$ cat config.mk
export PLATFORM = ihp-sg13g2
export DESIGN_NAME = fx_kport_flat
export DESIGN_NICKNAME = d
export VERILOG_FILES = /design/src/rtl/fx_kport_if.sv /design/src/rtl/fx_kport.sv /design/src/flat_wrapper.sv
export SDC_FILE = /design/constraint.sdc
export NUM_CORES = 1
export LEC_CHECK = 0
export ABC_CLOCK_PERIOD_IN_PS = 2100
export BUFFER_PORTS_ARGS = -buffer_cell sg13g2_buf_2
export CAP_MARGIN = 40
export CELL_PAD_IN_SITES_DETAIL_PLACEMENT = 0
export CELL_PAD_IN_SITES_GLOBAL_PLACEMENT = 1
export CORE_UTILIZATION = 46
export CTS_CLUSTER_DIAMETER = 200
export DETAILED_ROUTE_END_ITERATION = 10
export GPL_TIMING_DRIVEN = 1
export PLACE_DENSITY = 0.79
export SLEW_MARGIN = 20
export SYNTH_ARGS = -nofsm -noshare
export SYNTH_HDL_FRONTEND = slang
export SYNTH_SLANG_ARGS = --single-unit
export TNS_END_PERCENT = 100
$ cat constraint.sdc
create_clock -name CLK -period 2.1 [get_ports CLK]
set_clock_uncertainty 0.05 [all_clocks]
set_input_delay 0.105 -clock CLK [delete_from_list [all_inputs] [get_ports CLK]]
set_output_delay 0.105 -clock CLK [all_outputs]
set_load 0.1 [all_outputs]
$ cat src/rtl/fx_kport_if.sv
//------------------------------------------------------------------------------
// fx_kport_if
// Bundle of the signals between one K-port engine, its gate-array host side
// and the controller pad pins.
//   Host side : TRG, MOD, IOS, TXD, KD_RD (to engine); KD, END, BUSY (from engine)
//   Pad side  : KP_DIN (to engine); KP_LATCH, KP_CLK, KP_DOUT (from engine)
// Modports:
//   slave  - the engine (fx_kport)
//   master - whatever drives the host requests and models the pad
//------------------------------------------------------------------------------
interface fx_kport_if;
    logic        TRG;
    logic        MOD;
    logic        IOS;
    logic [31:0] TXD;
    logic        KD_RD;
    logic [31:0] KD;
    logic        END;
    logic        BUSY;
    logic        KP_LATCH;
    logic        KP_CLK;
    logic        KP_DOUT;
    logic        KP_DIN;

    modport slave (
        input  TRG, MOD, IOS, TXD, KD_RD, KP_DIN,
        output KD, END, BUSY, KP_LATCH, KP_CLK, KP_DOUT
    );

    modport master (
        output TRG, MOD, IOS, TXD, KD_RD, KP_DIN,
        input  KD, END, BUSY, KP_LATCH, KP_CLK, KP_DOUT
    );
endinterface

$ cat src/rtl/fx_kport.sv
//------------------------------------------------------------------------------
// fx_kport
// Serial K-port (keypad) engine for one PC-FX controller port. A trigger runs
// one 32-bit transfer on the pad pins: an optional latch pulse, then 32 bits
// clocked LSB first. The received word and an end flag are then presented to
// the gate-array KPC registers.
// Parameters:
//   DIV  - CE cycles per half bit period and latch pulse length (1..255)
// Ports:
//   CLK  - system clock
//   RESn - asynchronous active-low reset
//   CE   - clock enable; all state advances only on CE cycles
//   kp   - host and pad signals (fx_kport_if.slave)
//------------------------------------------------------------------------------
module fx_kport #(
    parameter int unsigned DIV = 4
) (
    input  logic       CLK,
    input  logic       RESn,
    input  logic       CE,
    fx_kport_if.slave  kp
);

    localparam logic [2:0] S_IDLE     = 3'd0;
    localparam logic [2:0] S_LATCH    = 3'd1;
    localparam logic [2:0] S_SHIFT_LO = 3'd2;
    localparam logic [2:0] S_SHIFT_HI = 3'd3;
    localparam logic [2:0] S_DONE     = 3'd4;

    // Phase counter reload: counts DIV-1 down to 0.
    localparam logic [7:0] PH_LOAD = 8'(DIV - 1);

    logic [2:0]  state;
    logic [7:0]  phase_cnt;
    logic [4:0]  bit_idx;
    logic        ios_r;
    logic [31:0] shreg;     // TXD on transmit, assembled word on receive
    logic [31:0] kd_r;
    logic        end_r;
    logic        busy_r;
    logic        latch_r;
    logic        kclk_r;
    logic        dout_r;

    // Pad outputs and flags are registered together with the state they
    // describe, so each output changes on the same CE edge as the state.
    // NOTE: every register here uses non-blocking assignment so all of them
    // see pre-edge values of each other, exactly like the flops they become.
    always_ff @(posedge CLK or negedge RESn) begin
        // NOTE: the shift register is reset as well, so an aborted transfer
        // leaves no partial word behind.
        if (!RESn) begin
            state     <= S_IDLE;
            phase_cnt <= '0;
            bit_idx   <= '0;
            ios_r     <= 1'b0;
            shreg     <= '0;
            kd_r      <= '0;
            end_r     <= 1'b0;
            busy_r    <= 1'b0;
            latch_r   <= 1'b0;
            kclk_r    <= 1'b1;
            dout_r    <= 1'b1;
        end else if (CE) begin
            if (kp.KD_RD)
                end_r <= 1'b0;

            case (state)
                S_IDLE: begin
                    if (kp.TRG) begin
                        ios_r     <= kp.IOS;
                        shreg     <= kp.TXD;
                        busy_r    <= 1'b1;
                        end_r     <= 1'b0;
                        bit_idx   <= '0;
                        phase_cnt <= PH_LOAD;
                        if (kp.MOD) begin
                            state   <= S_LATCH;
                            latch_r <= 1'b1;
                        end else begin
                            state  <= S_SHIFT_LO;
                            kclk_r <= 1'b0;
                            dout_r <= kp.IOS ? 1'b1 : kp.TXD[0];
                        end
                    end
                end

                S_LATCH: begin
                    if (phase_cnt == 8'd0) begin
                        state     <= S_SHIFT_LO;
                        phase_cnt <= PH_LOAD;
                        latch_r   <= 1'b0;
                        kclk_r    <= 1'b0;
                        dout_r    <= ios_r ? 1'b1 : shreg[0];
                    end else begin
                        phase_cnt <= phase_cnt - 8'd1;
                    end
                end

                S_SHIFT_LO: begin
                    if (phase_cnt == 8'd0) begin
                        // Sample coincides with the KP_CLK rising edge.
                        if (ios_r)
                            shreg[bit_idx] <= kp.KP_DIN;
                        state     <= S_SHIFT_HI;
                        phase_cnt <= PH_LOAD;
                        kclk_r    <= 1'b1;
                    end else begin
                        phase_cnt <= phase_cnt - 8'd1;
                    end
                end

                S_SHIFT_HI: begin
                    if (phase_cnt == 8'd0) begin
                        if (bit_idx == 5'd31) begin
                            state  <= S_DONE;
                            busy_r <= 1'b0;
                            dout_r <= 1'b1;
                            // NOTE: this assignment comes after the KD_RD
                            // clear above, so the set wins on a collision.
                            end_r  <= 1'b1;
                            if (ios_r)
                                kd_r <= shreg;
                        end else begin
                            state     <= S_SHIFT_LO;
                            phase_cnt <= PH_LOAD;
                            bit_idx   <= bit_idx + 5'd1;
                            kclk_r    <= 1'b0;
                            dout_r    <= ios_r ? 1'b1 : shreg[bit_idx + 5'd1];
                        end
                    end else begin
                        phase_cnt <= phase_cnt - 8'd1;
                    end
                end

                S_DONE: begin
                    state <= S_IDLE;
                end

                default: begin
                    state <= S_IDLE;
                end
            endcase
        end
    end

    assign kp.KD       = kd_r;
    assign kp.END      = end_r;
    assign kp.BUSY     = busy_r;
    assign kp.KP_LATCH = latch_r;
    assign kp.KP_CLK   = kclk_r;
    assign kp.KP_DOUT  = dout_r;

endmodule

$ cat src/flat_wrapper.sv
// flat-port wrapper written by rule: the top's interface ports become plain ports
module fx_kport_flat 
#(
    parameter int unsigned DIV = 4
)
  (CLK, RESn, CE, kp_TRG, kp_MOD, kp_IOS, kp_TXD, kp_KD_RD, kp_KP_DIN, kp_KD, kp_END, kp_BUSY, kp_KP_LATCH, kp_KP_CLK, kp_KP_DOUT);
  fx_kport_if kp_i ();
  input  logic CLK;
  input  logic RESn;
  input  logic CE;
  input wire logic [$bits(kp_i.TRG)-1:0] kp_TRG;
  input wire logic [$bits(kp_i.MOD)-1:0] kp_MOD;
  input wire logic [$bits(kp_i.IOS)-1:0] kp_IOS;
  input wire logic [$bits(kp_i.TXD)-1:0] kp_TXD;
  input wire logic [$bits(kp_i.KD_RD)-1:0] kp_KD_RD;
  input wire logic [$bits(kp_i.KP_DIN)-1:0] kp_KP_DIN;
  output wire logic [$bits(kp_i.KD)-1:0] kp_KD;
  output wire logic [$bits(kp_i.END)-1:0] kp_END;
  output wire logic [$bits(kp_i.BUSY)-1:0] kp_BUSY;
  output wire logic [$bits(kp_i.KP_LATCH)-1:0] kp_KP_LATCH;
  output wire logic [$bits(kp_i.KP_CLK)-1:0] kp_KP_CLK;
  output wire logic [$bits(kp_i.KP_DOUT)-1:0] kp_KP_DOUT;
  assign kp_i.TRG = kp_TRG;
  assign kp_i.MOD = kp_MOD;
  assign kp_i.IOS = kp_IOS;
  assign kp_i.TXD = kp_TXD;
  assign kp_i.KD_RD = kp_KD_RD;
  assign kp_i.KP_DIN = kp_KP_DIN;
  assign kp_KD = kp_i.KD;
  assign kp_END = kp_i.END;
  assign kp_BUSY = kp_i.BUSY;
  assign kp_KP_LATCH = kp_i.KP_LATCH;
  assign kp_KP_CLK = kp_i.KP_CLK;
  assign kp_KP_DOUT = kp_i.KP_DOUT;
  fx_kport #(.DIV(DIV)) u_core (.CLK(CLK), .RESn(RESn), .CE(CE), .kp(kp_i));
endmodule
Word-level counts from Yosys, hierarchy flattened --
Cells that the tools add are included.
Cells by class: reduce and logical (&&, ||, !) cells 20, eq/ne operators 14, multiplexer cells 53, $lt $le $gt $ge 3, add/sub/neg operators 2
Operators by type and width (number):
- $mux W32 | 3
- $pmux W32 S2 | 1
- $bwmux W32 | 1
- $mux W8 | 4
- $reduce_and A5 Y1 | 6
- $mux W1 | 25
- $pmux W8 S3 | 1
- $mux W3 | 5
- $mux W5 | 3
- $lt A5 B6 Y1 const B | 2
- $pmux W3 S4 | 1
- $ne A2 B1 Y1 const B | 5
- $pmux W5 S2 | 1
- $logic_not A8 Y1 | 1
- $ne A2 B2 Y1 const B | 4
- $reduce_and A8 Y1 | 1
- $sub A8 B1 Y8 const B | 1
- $eq A3 B2 Y1 const B | 2
- $pmux W1 S2 | 3
- $reduce_and A6 Y1 | 1
- $reduce_bool A2 Y1 | 3
- $reduce_bool A3 Y1 | 2
- $add A5 B1 Y5 const B | 1
- $bmux W1 S5 | 1
- 14 further kinds | 14
Word-level totals: output and inout port bits 37, logic and storage cells 103, input bits 40, register bits 86

Longest topological paths before layout --
Gate-level depths: netlist of the first run.
depth after elaboration 8, mapped depth 10, mapped depth without buffers 6

Worst setup path before layout of the first run --
No wires, ideal clock.
path kind register -> register, start point register u_core.phase_cnt[0], end point register u_core.kd_r[10], in the netlist u_core.kp.KD[10], cell stages (with the launch flop) 10, required time 1.926 ns, arrival 1.330 ns, path slack 0.596 ns, path through dfrbpq_1 buf_16 nor4_2 and4_1 buf_8 and4_2 nand2_2 buf_8 buf_16 mux2_1
On the way: cells in the longest elaborated chain, start to end 2
Ends and longest elaborated chain:
- start, declared | line fx_kport.sv:34 | logic [7:0] phase_cnt;
- start signal, assigned | line fx_kport.sv:96 | phase_cnt <= phase_cnt - 8'd1;
- start signal, assigned | line fx_kport.sv:109 | phase_cnt <= phase_cnt - 8'd1;
- start signal, assigned | line fx_kport.sv:132 | phase_cnt <= phase_cnt - 8'd1;
- $logic_not A8 Y1 | line fx_kport.sv:114 | if (phase_cnt == 8'd0) begin
- $reduce_and A5 Y1 (no line)
- end signal, assigned | line fx_kport.sv:123 | kd_r <= shreg;
- end, declared | line fx_kport.sv:38 | logic [31:0] kd_r;
Every way passes these cells. A chain may end at the register's enable or synchronous reset.

Final worst setup path of the first run --
start point register u_core.phase_cnt[0], end point register u_core.kd_r[24], in the netlist u_core.kp.KD[24]
Same word-level chain as after synthesis.

==> run summary, run 1 <==
CTS Sinks: 86
setup violators final: 0
Synth Warn #: 1
largest net degree at the start of global routing: 17
Skew-Pair Late Insertion Delay: 340 ps
root buf cell: buf_4
total track usage: 0.0861
sequential fraction of the synthesis area: 0.480
Worst path slowest cell: and4_1
Slew HR: 0.825
Via density: 6.29
Pint: 3.84 mW
Syn-to-layout area delta: 19.3%
CP Class: flip-flop to flip-flop
max-fanout violation count: 1
Net Sw Power: 1.49 mW
max incr delay on CP: 300 ps
WHS Path Cells: 4
Post-CTS Resized: 0
Longest Clk Path Bufs: 2
WL/cell: 27.6 um
number of distinct library cells after synthesis: 35
clock share of power: 0.190
overall via count from detail_route: 4,337
CTS tree: built
IO Port Bufs: 76
Worst R2R Path Depth: 7
die area: 30,000 um^2
Die Width: 173 um
setup TNS: 0 ps
syn avg cell area: 16.7 um^2
Net Sw Frac: 0.279
Post-DP HPWL: 14,500 um
Slew Viols, Final: 0
top_reg_cell synth: dfrbpq_1
Reg power frac: 0.558
die height: 173 um
Post-Synthesis Cells: 526
flops & latches, synth: 86
Reg2Reg Setup Slack: 230 ps
Worst EP required: 2270 ps
CP cell instances: nor4_2 > and4_1 > buf_1 > and4_2 > nand2_2 > buf_1 > mux2_1
Power per Cell Area: 508 nW/um^2
htree depth: 4
Worst Hold Class: input pin to flip-flop
most frequent cells in the layout: o21ai_1 (95), dfrbpq_1 (86), buf_2 (80), a21oi_1 (76), buf_1 (61)
standard-cell row count: 36
combinational fraction of design power: 0.251
Core Region: 18,700 um^2
DR DRC count: 0
I/O pin count: 77
Fin Hold WS: 93.7 ps
number of fill cells: 1,061
number of diodes: 0
GR Overflow Total: 0
fin crit share: 0.893
final WL: 19,000 um
Tapcells: 0
violations in the final reports: max-fanout violations
Initial Util: 0.468
Detail Route Antenna Nets: 0
max_cap viols: 0
Worst path most repeated cell: buf_1
initial antenna violation count: 0
Layout Nets: 721
leak pwr: 576 nW
Tmin final: 1870 ps
Clock transition at path regs: 40 ps
Worst VDD drop: 0.00583 V
layout cell share with drive strength beyond 1: 0.163
GP Congestion: 0.499
Final Hold Vio Count: 0
Synth Net Count: 566
vias in the first global route: 4,464
first-pass GRT wire length: 29,500 um
pin slew with the least headroom to its limit: 439 ps
total iterations of the first detailed-routing run: 4
Mapped Area: 8780 um^2
Iteration-0 DRC Markers: 338
Critical Path End Type: flip-flop
status: finished with violations
Critical Path AT: 2050 ps
CP Max Fanout: 7
fmax: 533 MHz
RSZ-0062 raised after global routing: false
commonest non-fill, non-tap cell in the layout: o21ai_1
Inserted Clock Buffers: 17
CP startpoint kind: flip-flop
## cell usage after synthesis (all sizes together) (7+ instances only)
library cell | n | area, um^2
nand3 | 15 | 136
nand2 | 55 | 403
nor2b | 7 | 63.5
inv | 16 | 87.1
a21o | 8 | 102
a21oi | 76 | 689
nor2 | 25 | 185
and2 | 10 | 90.7
o21ai | 95 | 862
nor3 | 12 | 131
nand2b | 9 | 81.6
dfrbpq | 86 | 4210
buf | 47 | 626
mux2 | 36 | 659
## path summary, 6_finish.rpt
path | from | endpoint
max in group asynchronous | RESn | u_core.kp.KD[20]$_DFFE_PN0P_
worst max-delay path | u_core.phase_cnt[0]$_DFFE_PN0P_ | u_core.kp.KD[24]$_DFFE_PN0P_
worst min register to register | u_core.phase_cnt[5]$_DFFE_PN0P_ | u_core.phase_cnt[5]$_DFFE_PN0P_
worst max register to register | u_core.phase_cnt[0]$_DFFE_PN0P_ | u_core.kp.KD[24]$_DFFE_PN0P_
min in group asynchronous | RESn | u_core.phase_cnt[5]$_DFFE_PN0P_
worst min-delay path | kp_KP_DIN | u_core.shreg[31]$_DFFE_PN0P_
## metal layers
metal	vias to the layer above	track usage	wire, um
Metal4	2	0	565
Metal5	-	0	21
Metal2	1999	0.224	10100
Metal3	88	0.131	8290
Metal1	2248	-	-
## critical path: cells and delay by family, from the launching register on
kind | cells | cell delay [ps]
simple gates | 4 | 970
buf+inv | 2 | 340
flops | 1 | 230
mux | 1 | 170
## state kept, by name, indices dropped and copies added (netlist names)
name	count
u_core.state	3
u_core.ios_r	1
u_core.shreg	32
u_core.kp.KP_LATCH	1
u_core.kp.KP_CLK	1
u_core.bit_idx	5
u_core.kp.KP_DOUT	1
u_core.phase_cnt	8
u_core.kp.BUSY	1
u_core.kp.END	1
u_core.kp.KD	32
## through the flow
stage                     power, mW  std cells  utilization  setup slack, ps  cell area [um^2]
final                          5.33        689        0.559              225             10500
after global routing           5.61        689        0.559             99.6             10500
after detailed placement       4.28        624        0.502              239              9410
after floorplan                3.95        526            -              596              8780
after global placement         4.25        624        0.502              306              9410
after CTS                      5.35        689        0.559              235             10500
## power by group through the flow
stage	combinational, mW	clock [mW]	sequential, mW
final	1.34	1.01	2.97
after global routing	1.50	1.10	3.02
after CTS	1.33	1.04	2.98
after floorplan	1.06	0	2.90
after detailed placement	1.27	0	3.01
after global placement	1.26	0	2.99
## layout make-up
cell class | instances | area [um^2] | share of cell area
multi-input cells | 377 | 3860 | 0.368
repair buffers | 183 | 1870 | 0.179
clock inverters | 10 | 54.4 | 0.00520
inverters | 16 | 87.1 | 0.00831
clock buffers | 17 | 392 | 0.0374
flip-flops and latches | 86 | 4210 | 0.402
## cells by family after synthesis
logic type	count (synthesis)	synth area share
AND/OR/NAND/NOR	150	0.150
multiplexers	39	0.0880
AO/OA/AOI/OAI	188	0.201
flip-flops	86	0.480
buffers and inverters	63	0.0812
## timing repair
action	in CTS	in global routing
setup buffers	0	0
hold buffers	38	0
hold endpoints to repair	39	0
Note: power is estimated with default switching activity, not from simulation.
==> run 2, diff against run 1 <==
--- a/config.mk
+++ b/config.mk
@@ -14,7 +14,7 @@
 export CTS_CLUSTER_DIAMETER = 200
 export DETAILED_ROUTE_END_ITERATION = 10
 export GPL_TIMING_DRIVEN = 1
-export PLACE_DENSITY = 0.79
+export PLACE_DENSITY = 0.92
 export SLEW_MARGIN = 20
 export SYNTH_ARGS = -nofsm -noshare
 export SYNTH_HDL_FRONTEND = slang
==> run summary, run 2 (same netlist as run 1, synthesis figures left out) <==
status: finished with violations (unchanged)
violations in the final reports: max-fanout violations (unchanged)
Syn-to-layout area delta: 18.3% (was 19.3%)
Slew HR: 0.823 (was 0.825)
Layout Nets: 715 (was 721)
Worst VDD drop: 0.00793 V (was 0.00583 V)
Worst Hold Class: input pin to flip-flop (unchanged)
Skew-Pair Late Insertion Delay: 350 ps (was 340 ps)
RSZ-0062 raised after global routing: false (unchanged)
setup violators final: 0 (unchanged)
IO Port Bufs: 76 (unchanged)
htree depth: 4 (unchanged)
final WL: 19,100 um (was 19,000 um)
Pint: 3.84 mW (about the same)
Metal3 routed WL: 8190 um (was 8290 um)
Worst EP required: 2270 ps (about the same)
Final Hold Vio Count: 0 (unchanged)
max-fanout violation count: 1 (unchanged)
largest net degree at the start of global routing: 17 (unchanged)
CTS tree: built (unchanged)
Detail Route Antenna Nets: 0 (unchanged)
setup TNS: 0 ps (unchanged)
Core Region: 18,700 um^2 (unchanged)
Net Sw Frac: 0.280 (was 0.279)
overall via count from detail_route: 4,449 (was 4,337)
CP Class: flip-flop to flip-flop (unchanged)
Fin Hold WS: 93.1 ps (was 93.7 ps)
wl on Metal2: 10,000 um (was 10,100 um)
Via density: 6.51 (was 6.29)
first-pass GRT wire length: 29,800 um (was 29,500 um)
total track usage: 0.0862 (was 0.0861)
max_cap viols: 0 (unchanged)
Inserted Clock Buffers: 17 (unchanged)
leak pwr: 592 nW (was 576 nW)
Power per Cell Area: 513 nW/um^2 (was 508 nW/um^2)
Tapcells: 0 (unchanged)
Final Core Density: 0.554 (was 0.559)
standard-cell row count: 36 (unchanged)
WL/cell: 28.0 um (was 27.6 um)
number of diodes: 0 (unchanged)
Die Width: 173 um (unchanged)
I/O pin count: 77 (unchanged)
total power: 5.34 mW (was 5.33 mW)
Tmin final: 1840 ps (was 1870 ps)
combinational fraction of design power: 0.254 (was 0.251)
total iterations of the first detailed-routing run: 5 (was 4)
Iteration-0 DRC Markers: 335 (was 338)
vias in the first global route: 4,424 (was 4,464)
initial antenna violation count: 0 (unchanged)
CTS Sinks: 86 (unchanged)
Reg power frac: 0.556 (was 0.558)
DR DRC count: 0 (unchanged)
die height: 173 um (unchanged)
clock share of power: 0.190 (about the same)
Area after DPL: 9330 um^2 (was 9410 um^2)
die area: 30,000 um^2 (unchanged)
Metal4 WL post-DR: 851 um (was 565 um)
post-layout instance area: 10,400 um^2 (was 10,500 um^2)
Critical Path End Type: flip-flop (unchanged)
pin slew with the least headroom to its limit: 445 ps (was 439 ps)
most frequent cells in the layout: o21ai_1 (95), dfrbpq_1 (86), buf_2 (80), a21oi_1 (76), buf_1 (58) (was o21ai_1 (95), dfrbpq_1 (86), buf_2 (80), a21oi_1 (76), buf_1 (61))
fmax: 542 MHz (was 533 MHz)
Slew Viols, Final: 0 (unchanged)
CP startpoint kind: flip-flop (unchanged)
Longest Clk Path Bufs: 2 (unchanged)
Clock transition at path regs: 40 ps (about the same)
Initial Util: 0.468 (unchanged)
layout cell share with drive strength beyond 1: 0.160 (was 0.163)
Post-DP HPWL: 14,300 um (was 14,500 um)
fin crit share: 0.878 (was 0.893)
Post-CTS Setup Bufs: 0 (unchanged)
root buf cell: buf_4 (unchanged)
Net Sw Power: 1.49 mW (about the same)
GR Overflow Total: 0 (unchanged)
commonest non-fill, non-tap cell in the layout: o21ai_1 (unchanged)
CP Max Fanout: 8 (was 7)
Critical Path AT: 2010 ps (was 2050 ps)
GP Congestion: 0.511 (was 0.499)
run 2: cell types whose count changed in the layout (fill, tap and decap cells not counted):
cell   change
buf_1      -3
buf_8      -2
buf_4      -1
run 2: power groups by stage:
stage	logic [mW]	registers, mW	clock network [mW]
final	1.35	2.97	1.01
after detailed placement	1.28	2.99	0
after global routing	1.49	3.01	1.09
after floorplan	1.06	2.90	0
after global placement	1.24	2.98	0
after CTS	1.34	2.97	1.03
run 2: path summary, 6_finish.rpt:
| kind | startpoint | to | slack (ps) | cells after the start |
|---|---|---|---|---|
| hold reg to reg | u_core.phase_cnt[7]$_DFFE_PN0P_ | u_core.phase_cnt[7]$_DFFE_PN0P_ | 240 | 2 |
| setup reg to reg | u_core.phase_cnt[0]$_DFFE_PN0P_ | u_core.shreg[21]$_DFFE_PN0P_ | 260 | 9 |
| setup / recovery | u_core.phase_cnt[0]$_DFFE_PN0P_ | u_core.shreg[21]$_DFFE_PN0P_ | 260 | 9 |
| max in group asynchronous | RESn | u_core.kp.KD[14]$_DFFE_PN0P_ | 1070 | 5 |
| hold / removal | kp_KP_DIN | u_core.shreg[31]$_DFFE_PN0P_ | 90 | 4 |
| min in group asynchronous | RESn | u_core.shreg[28]$_DFFE_PN0P_ | 320 | 2 |
run 2: critical path, stage by stage, from the launching register on:
cell and delay (ps):
dfrbpq_1 240, nor4_2 260, and4_1 260, buf_1 140, nand4_1 130, nand2_1 170, buf_8 130, buf_1 160
a21oi_1 100, a21oi_1 90
run 2: timing repair:
item	CTS	global route
gates resized for setup	0	0
hold endpoints to repair	41	0
hold buffers	38	0
run 2: layer usage:
layer | GRT usage | share of wire | vias up
Metal2 | 0.227 | 0.53 | 2064
Metal5 | 0 | 0.00073 | -
Metal4 | 0 | 0.045 | 2
Metal3 | 0.129 | 0.43 | 159
Metal1 | - | - | 2224
run 2: cell type report:
type / instances / area [um^2]
clock inverter: 10 / 54.4
clock buffer: 17 / 392
timing repair buffer: 177 / 1790
multi-input combinational: 377 / 3860
inverter: 16 / 87.1
fill: 1014 / 8350
sequential: 86 / 4210
run 2: through the flow:
step / std cells / setup slack [ps]
after floorplan: 526 / 596
after global placement: 618 / 325
after detailed placement: 618 / 301
after CTS: 683 / 290
after global routing: 683 / 53.6
final: 683 / 256
==> run 3, diff against run 2 <==
--- a/config.mk
+++ b/config.mk
@@ -5,16 +5,17 @@
 export SDC_FILE = /design/constraint.sdc
 export NUM_CORES = 1
 export LEC_CHECK = 0
-export ABC_CLOCK_PERIOD_IN_PS = 2100
+export ABC_CLOCK_PERIOD_IN_PS = 1800
 export BUFFER_PORTS_ARGS = -buffer_cell sg13g2_buf_2
 export CAP_MARGIN = 40
 export CELL_PAD_IN_SITES_DETAIL_PLACEMENT = 0
 export CELL_PAD_IN_SITES_GLOBAL_PLACEMENT = 1
-export CORE_UTILIZATION = 46
+export CORE_UTILIZATION = 47
+export CTS_BUF_LIST = sg13g2_buf_2
 export CTS_CLUSTER_DIAMETER = 200
 export DETAILED_ROUTE_END_ITERATION = 10
 export GPL_TIMING_DRIVEN = 1
-export PLACE_DENSITY = 0.92
+export PLACE_DENSITY = 0.93
 export SLEW_MARGIN = 20
 export SYNTH_ARGS = -nofsm -noshare
 export SYNTH_HDL_FRONTEND = slang
==> constraint.sdc (replaced) <==
create_clock -name CLK -period 1.8 [get_ports CLK]
set_clock_uncertainty 0.05 [all_clocks]
set_input_delay 0.09 -clock CLK [delete_from_list [all_inputs] [get_ports CLK]]
set_output_delay 0.09 -clock CLK [all_outputs]
set_load 0.1 [all_outputs]
==> run summary, run 3 (same netlist as run 1, synthesis figures left out) <==
status: finished with violations (unchanged)
violations in the final reports: max-fanout violations (unchanged)
vias in the first global route: 4,585 (was 4,424)
Worst R2R Path Depth: 7 (was 9)
Worst Setup SP: u_core.phase_cnt[0]$_DFFE_PN0P_ (unchanged)
layout cell share with drive strength beyond 1: 0.164 (was 0.160)
Syn-to-layout area delta: 17.8% (was 18.3%)
Critical Path Sink: u_core.phase_cnt[1]$_DFFE_PN0P_ (was u_core.shreg[21]$_DFFE_PN0P_)
Slew HR: 0.868 (was 0.823)
I/O pin count: 77 (unchanged)
Worst path slowest cell: o21ai_1 (was nor4_2)
CP cell instances: nor4_2 > and4_1 > nand2_1 > o21ai_1 > buf_1 > nor4_1 > a21oi_1 (was nor4_2 > and4_1 > buf_1 > nand4_1 > nand2_1 > buf_8 > buf_1 > a21oi_1 > a21oi_1)
fin crit share: 0.893 (was 0.878)
CP Class: flip-flop to flip-flop (unchanged)
number of fill cells: 970 (was 1,014)
Critical Path AT: 1770 ps (was 2010 ps)
CP bufs+invs: 1 (was 3)
commonest non-fill, non-tap cell in the layout: buf_2 (was o21ai_1)
initial antenna violation count: 0 (unchanged)
first-pass GRT wire length: 30,200 um (was 29,800 um)
die area: 29,500 um^2 (was 30,000 um^2)
post-route setup slack: 192 ps (was 256 ps)
standard-cell row count: 35 (was 36)
Longest Clk Path Bufs: 2 (unchanged)
DP Worst Slack: 223 ps (was 301 ps)
fmax: 622 MHz (was 542 MHz)
root buf cell: buf_2 (was buf_4)
max incr delay on CP: 310 ps (was 260 ps)
Via density: 6.49 (was 6.51)
GP Congestion: 0.490 (was 0.511)
Critical Path End Type: flip-flop (unchanged)
max_cap viols: 0 (unchanged)
GR Overflow Total: 0 (unchanged)
Worst Hold Class: input pin to flip-flop (unchanged)
Die Width: 172 um (was 173 um)
min-delay src: kp_KP_DIN (unchanged)
CP Max Fanout: 8 (unchanged)
WL/cell: 27.5 um (was 28.0 um)
final WL: 19,300 um (was 19,100 um)
Tapcells: 0 (unchanged)
overall via count from detail_route: 4,559 (was 4,449)
CTS tree: built (unchanged)
setup violators final: 0 (unchanged)
Detail Route Antenna Nets: 0 (unchanged)
WP depth: 7 (was 9)
cell family with most CP delay: simple AND/OR/NAND/NOR gates (unchanged)
leak pwr: 544 nW (was 592 nW)
Power per Cell Area: 552 nW/um^2 (was 513 nW/um^2)
number of diodes: 0 (unchanged)
CTS Sinks: 86 (unchanged)
Final Hold Vio Count: 0 (unchanged)
Inserted Clock Buffers: 17 (unchanged)
total track usage: 0.0894 (was 0.0862)
largest net degree at the start of global routing: 17 (unchanged)
Iteration-0 DRC Markers: 402 (was 335)
Slew Viols, Final: 0 (unchanged)
Fin Hold WS: 85.9 ps (was 93.1 ps)
Clock transition at path regs: 70 ps (was 40 ps)
reg2reg end: u_core.phase_cnt[1]$_DFFE_PN0P_ (was u_core.shreg[21]$_DFFE_PN0P_)
die height: 172 um (was 173 um)
DR DRC count: 0 (unchanged)
RSZ-0062 raised after global routing: false (unchanged)
setup TNS: 0 ps (unchanged)
IO Port Bufs: 76 (unchanged)
launch point of the worst reg-to-reg path: u_core.phase_cnt[0]$_DFFE_PN0P_ (unchanged)
most frequent cells in the layout: buf_2 (99), o21ai_1 (95), dfrbpq_1 (86), a21oi_1 (76), buf_1 (72) (was o21ai_1 (95), dfrbpq_1 (86), buf_2 (80), a21oi_1 (76), buf_1 (58))
Worst VDD drop: 0.0129 V (was 0.00793 V)
Layout Nets: 735 (was 715)
Worst EP required: 1960 ps (was 2270 ps)
total iterations of the first detailed-routing run: 5 (unchanged)
htree depth: 4 (unchanged)
CP startpoint kind: flip-flop (unchanged)
Reg2Reg Setup Slack: 190 ps (was 260 ps)
Post-DP HPWL: 14,600 um (was 14,300 um)
pin slew with the least headroom to its limit: 331 ps (was 445 ps)
max-fanout violation count: 1 (unchanged)
Tmin final: 1610 ps (was 1840 ps)
Initial Util: 0.487 (was 0.468)
Skew-Pair Late Insertion Delay: 340 ps (was 350 ps)
Core Region: 18,000 um^2 (was 18,700 um^2)
## run 3: cell count changes in the layout (fill, tap and decap cells not counted)
cell,previous run,this run
buf_1,58,72
buf_2,80,99
buf_4,1,3
buf_8,17,2
## run 3: area by class of cell
type                       instances  area [um^2]  share of cell area
clock buffer                      17          154              0.0149
clock inverter                    10         54.4             0.00526
inverter                          16         87.1             0.00842
multi-input combinational        377         3860               0.373
sequential                        86         4210               0.407
timing repair buffer             197         1980               0.191
## run 3: tightest hold or removal path, delay by kind of cell
family / cells / cell delay [ps]
AOI/OAI and AO/OA: 2 / 110
buffers and inverters: 1 / 120
and+or+nand+nor: 1 / 120
## run 3: how the worst min path moves through the flow
stage / to / slack [ps] / depth (start not counted)
finish: u_core.shreg[31]$_DFFE_PN0P_ / 90 / 4
global route: u_core.shreg[31]$_DFFE_PN0P_ / 50 / 4
CTS: u_core.shreg[31]$_DFFE_PN0P_ / 60 / 4
detailed placement: u_core.kp.KP_DOUT$_DFFE_PN1P_ / 230 / 2
global placement: u_core.kp.KD[31]$_DFFE_PN0P_ / 230 / 2
floorplan: u_core.bit_idx[0]$_DFFE_PN0P_ / 140 / 0
## run 3: through the flow
stage                util  cells  total power [mW]  area [um^2]
finish              0.573    703              5.71        10300
floorplan               -    526              4.61         8780
global route        0.573    703              6.02        10300
detailed placement  0.527    638              5.05         9510
global placement    0.527    638              4.99         9510
CTS                 0.573    703              5.70        10300
## run 3: timing repair
action                                  CTS  global route
setup buffers                             0             0
hold endpoints to repair                 41             0
hold buffers                             38             0
endpoints found under the setup margin    0             0
resized for setup                         0             0
## run 3: layer usage
| metal | track usage | up-vias | wire length (um) |
|---|---|---|---|
| Metal5 | 0 | - | 92 |
| Metal4 | 0.00154 | 10 | 817 |
| Metal2 | 0.223 | 2118 | 9970 |
| Metal3 | 0.141 | 166 | 8460 |
| Metal1 | - | 2265 | - |
## run 3: power by group
group	switching (mW)	internal (mW)
Sequential	0.274	3.17
Combinational	1.00	0.633
Clock	0.428	0.201
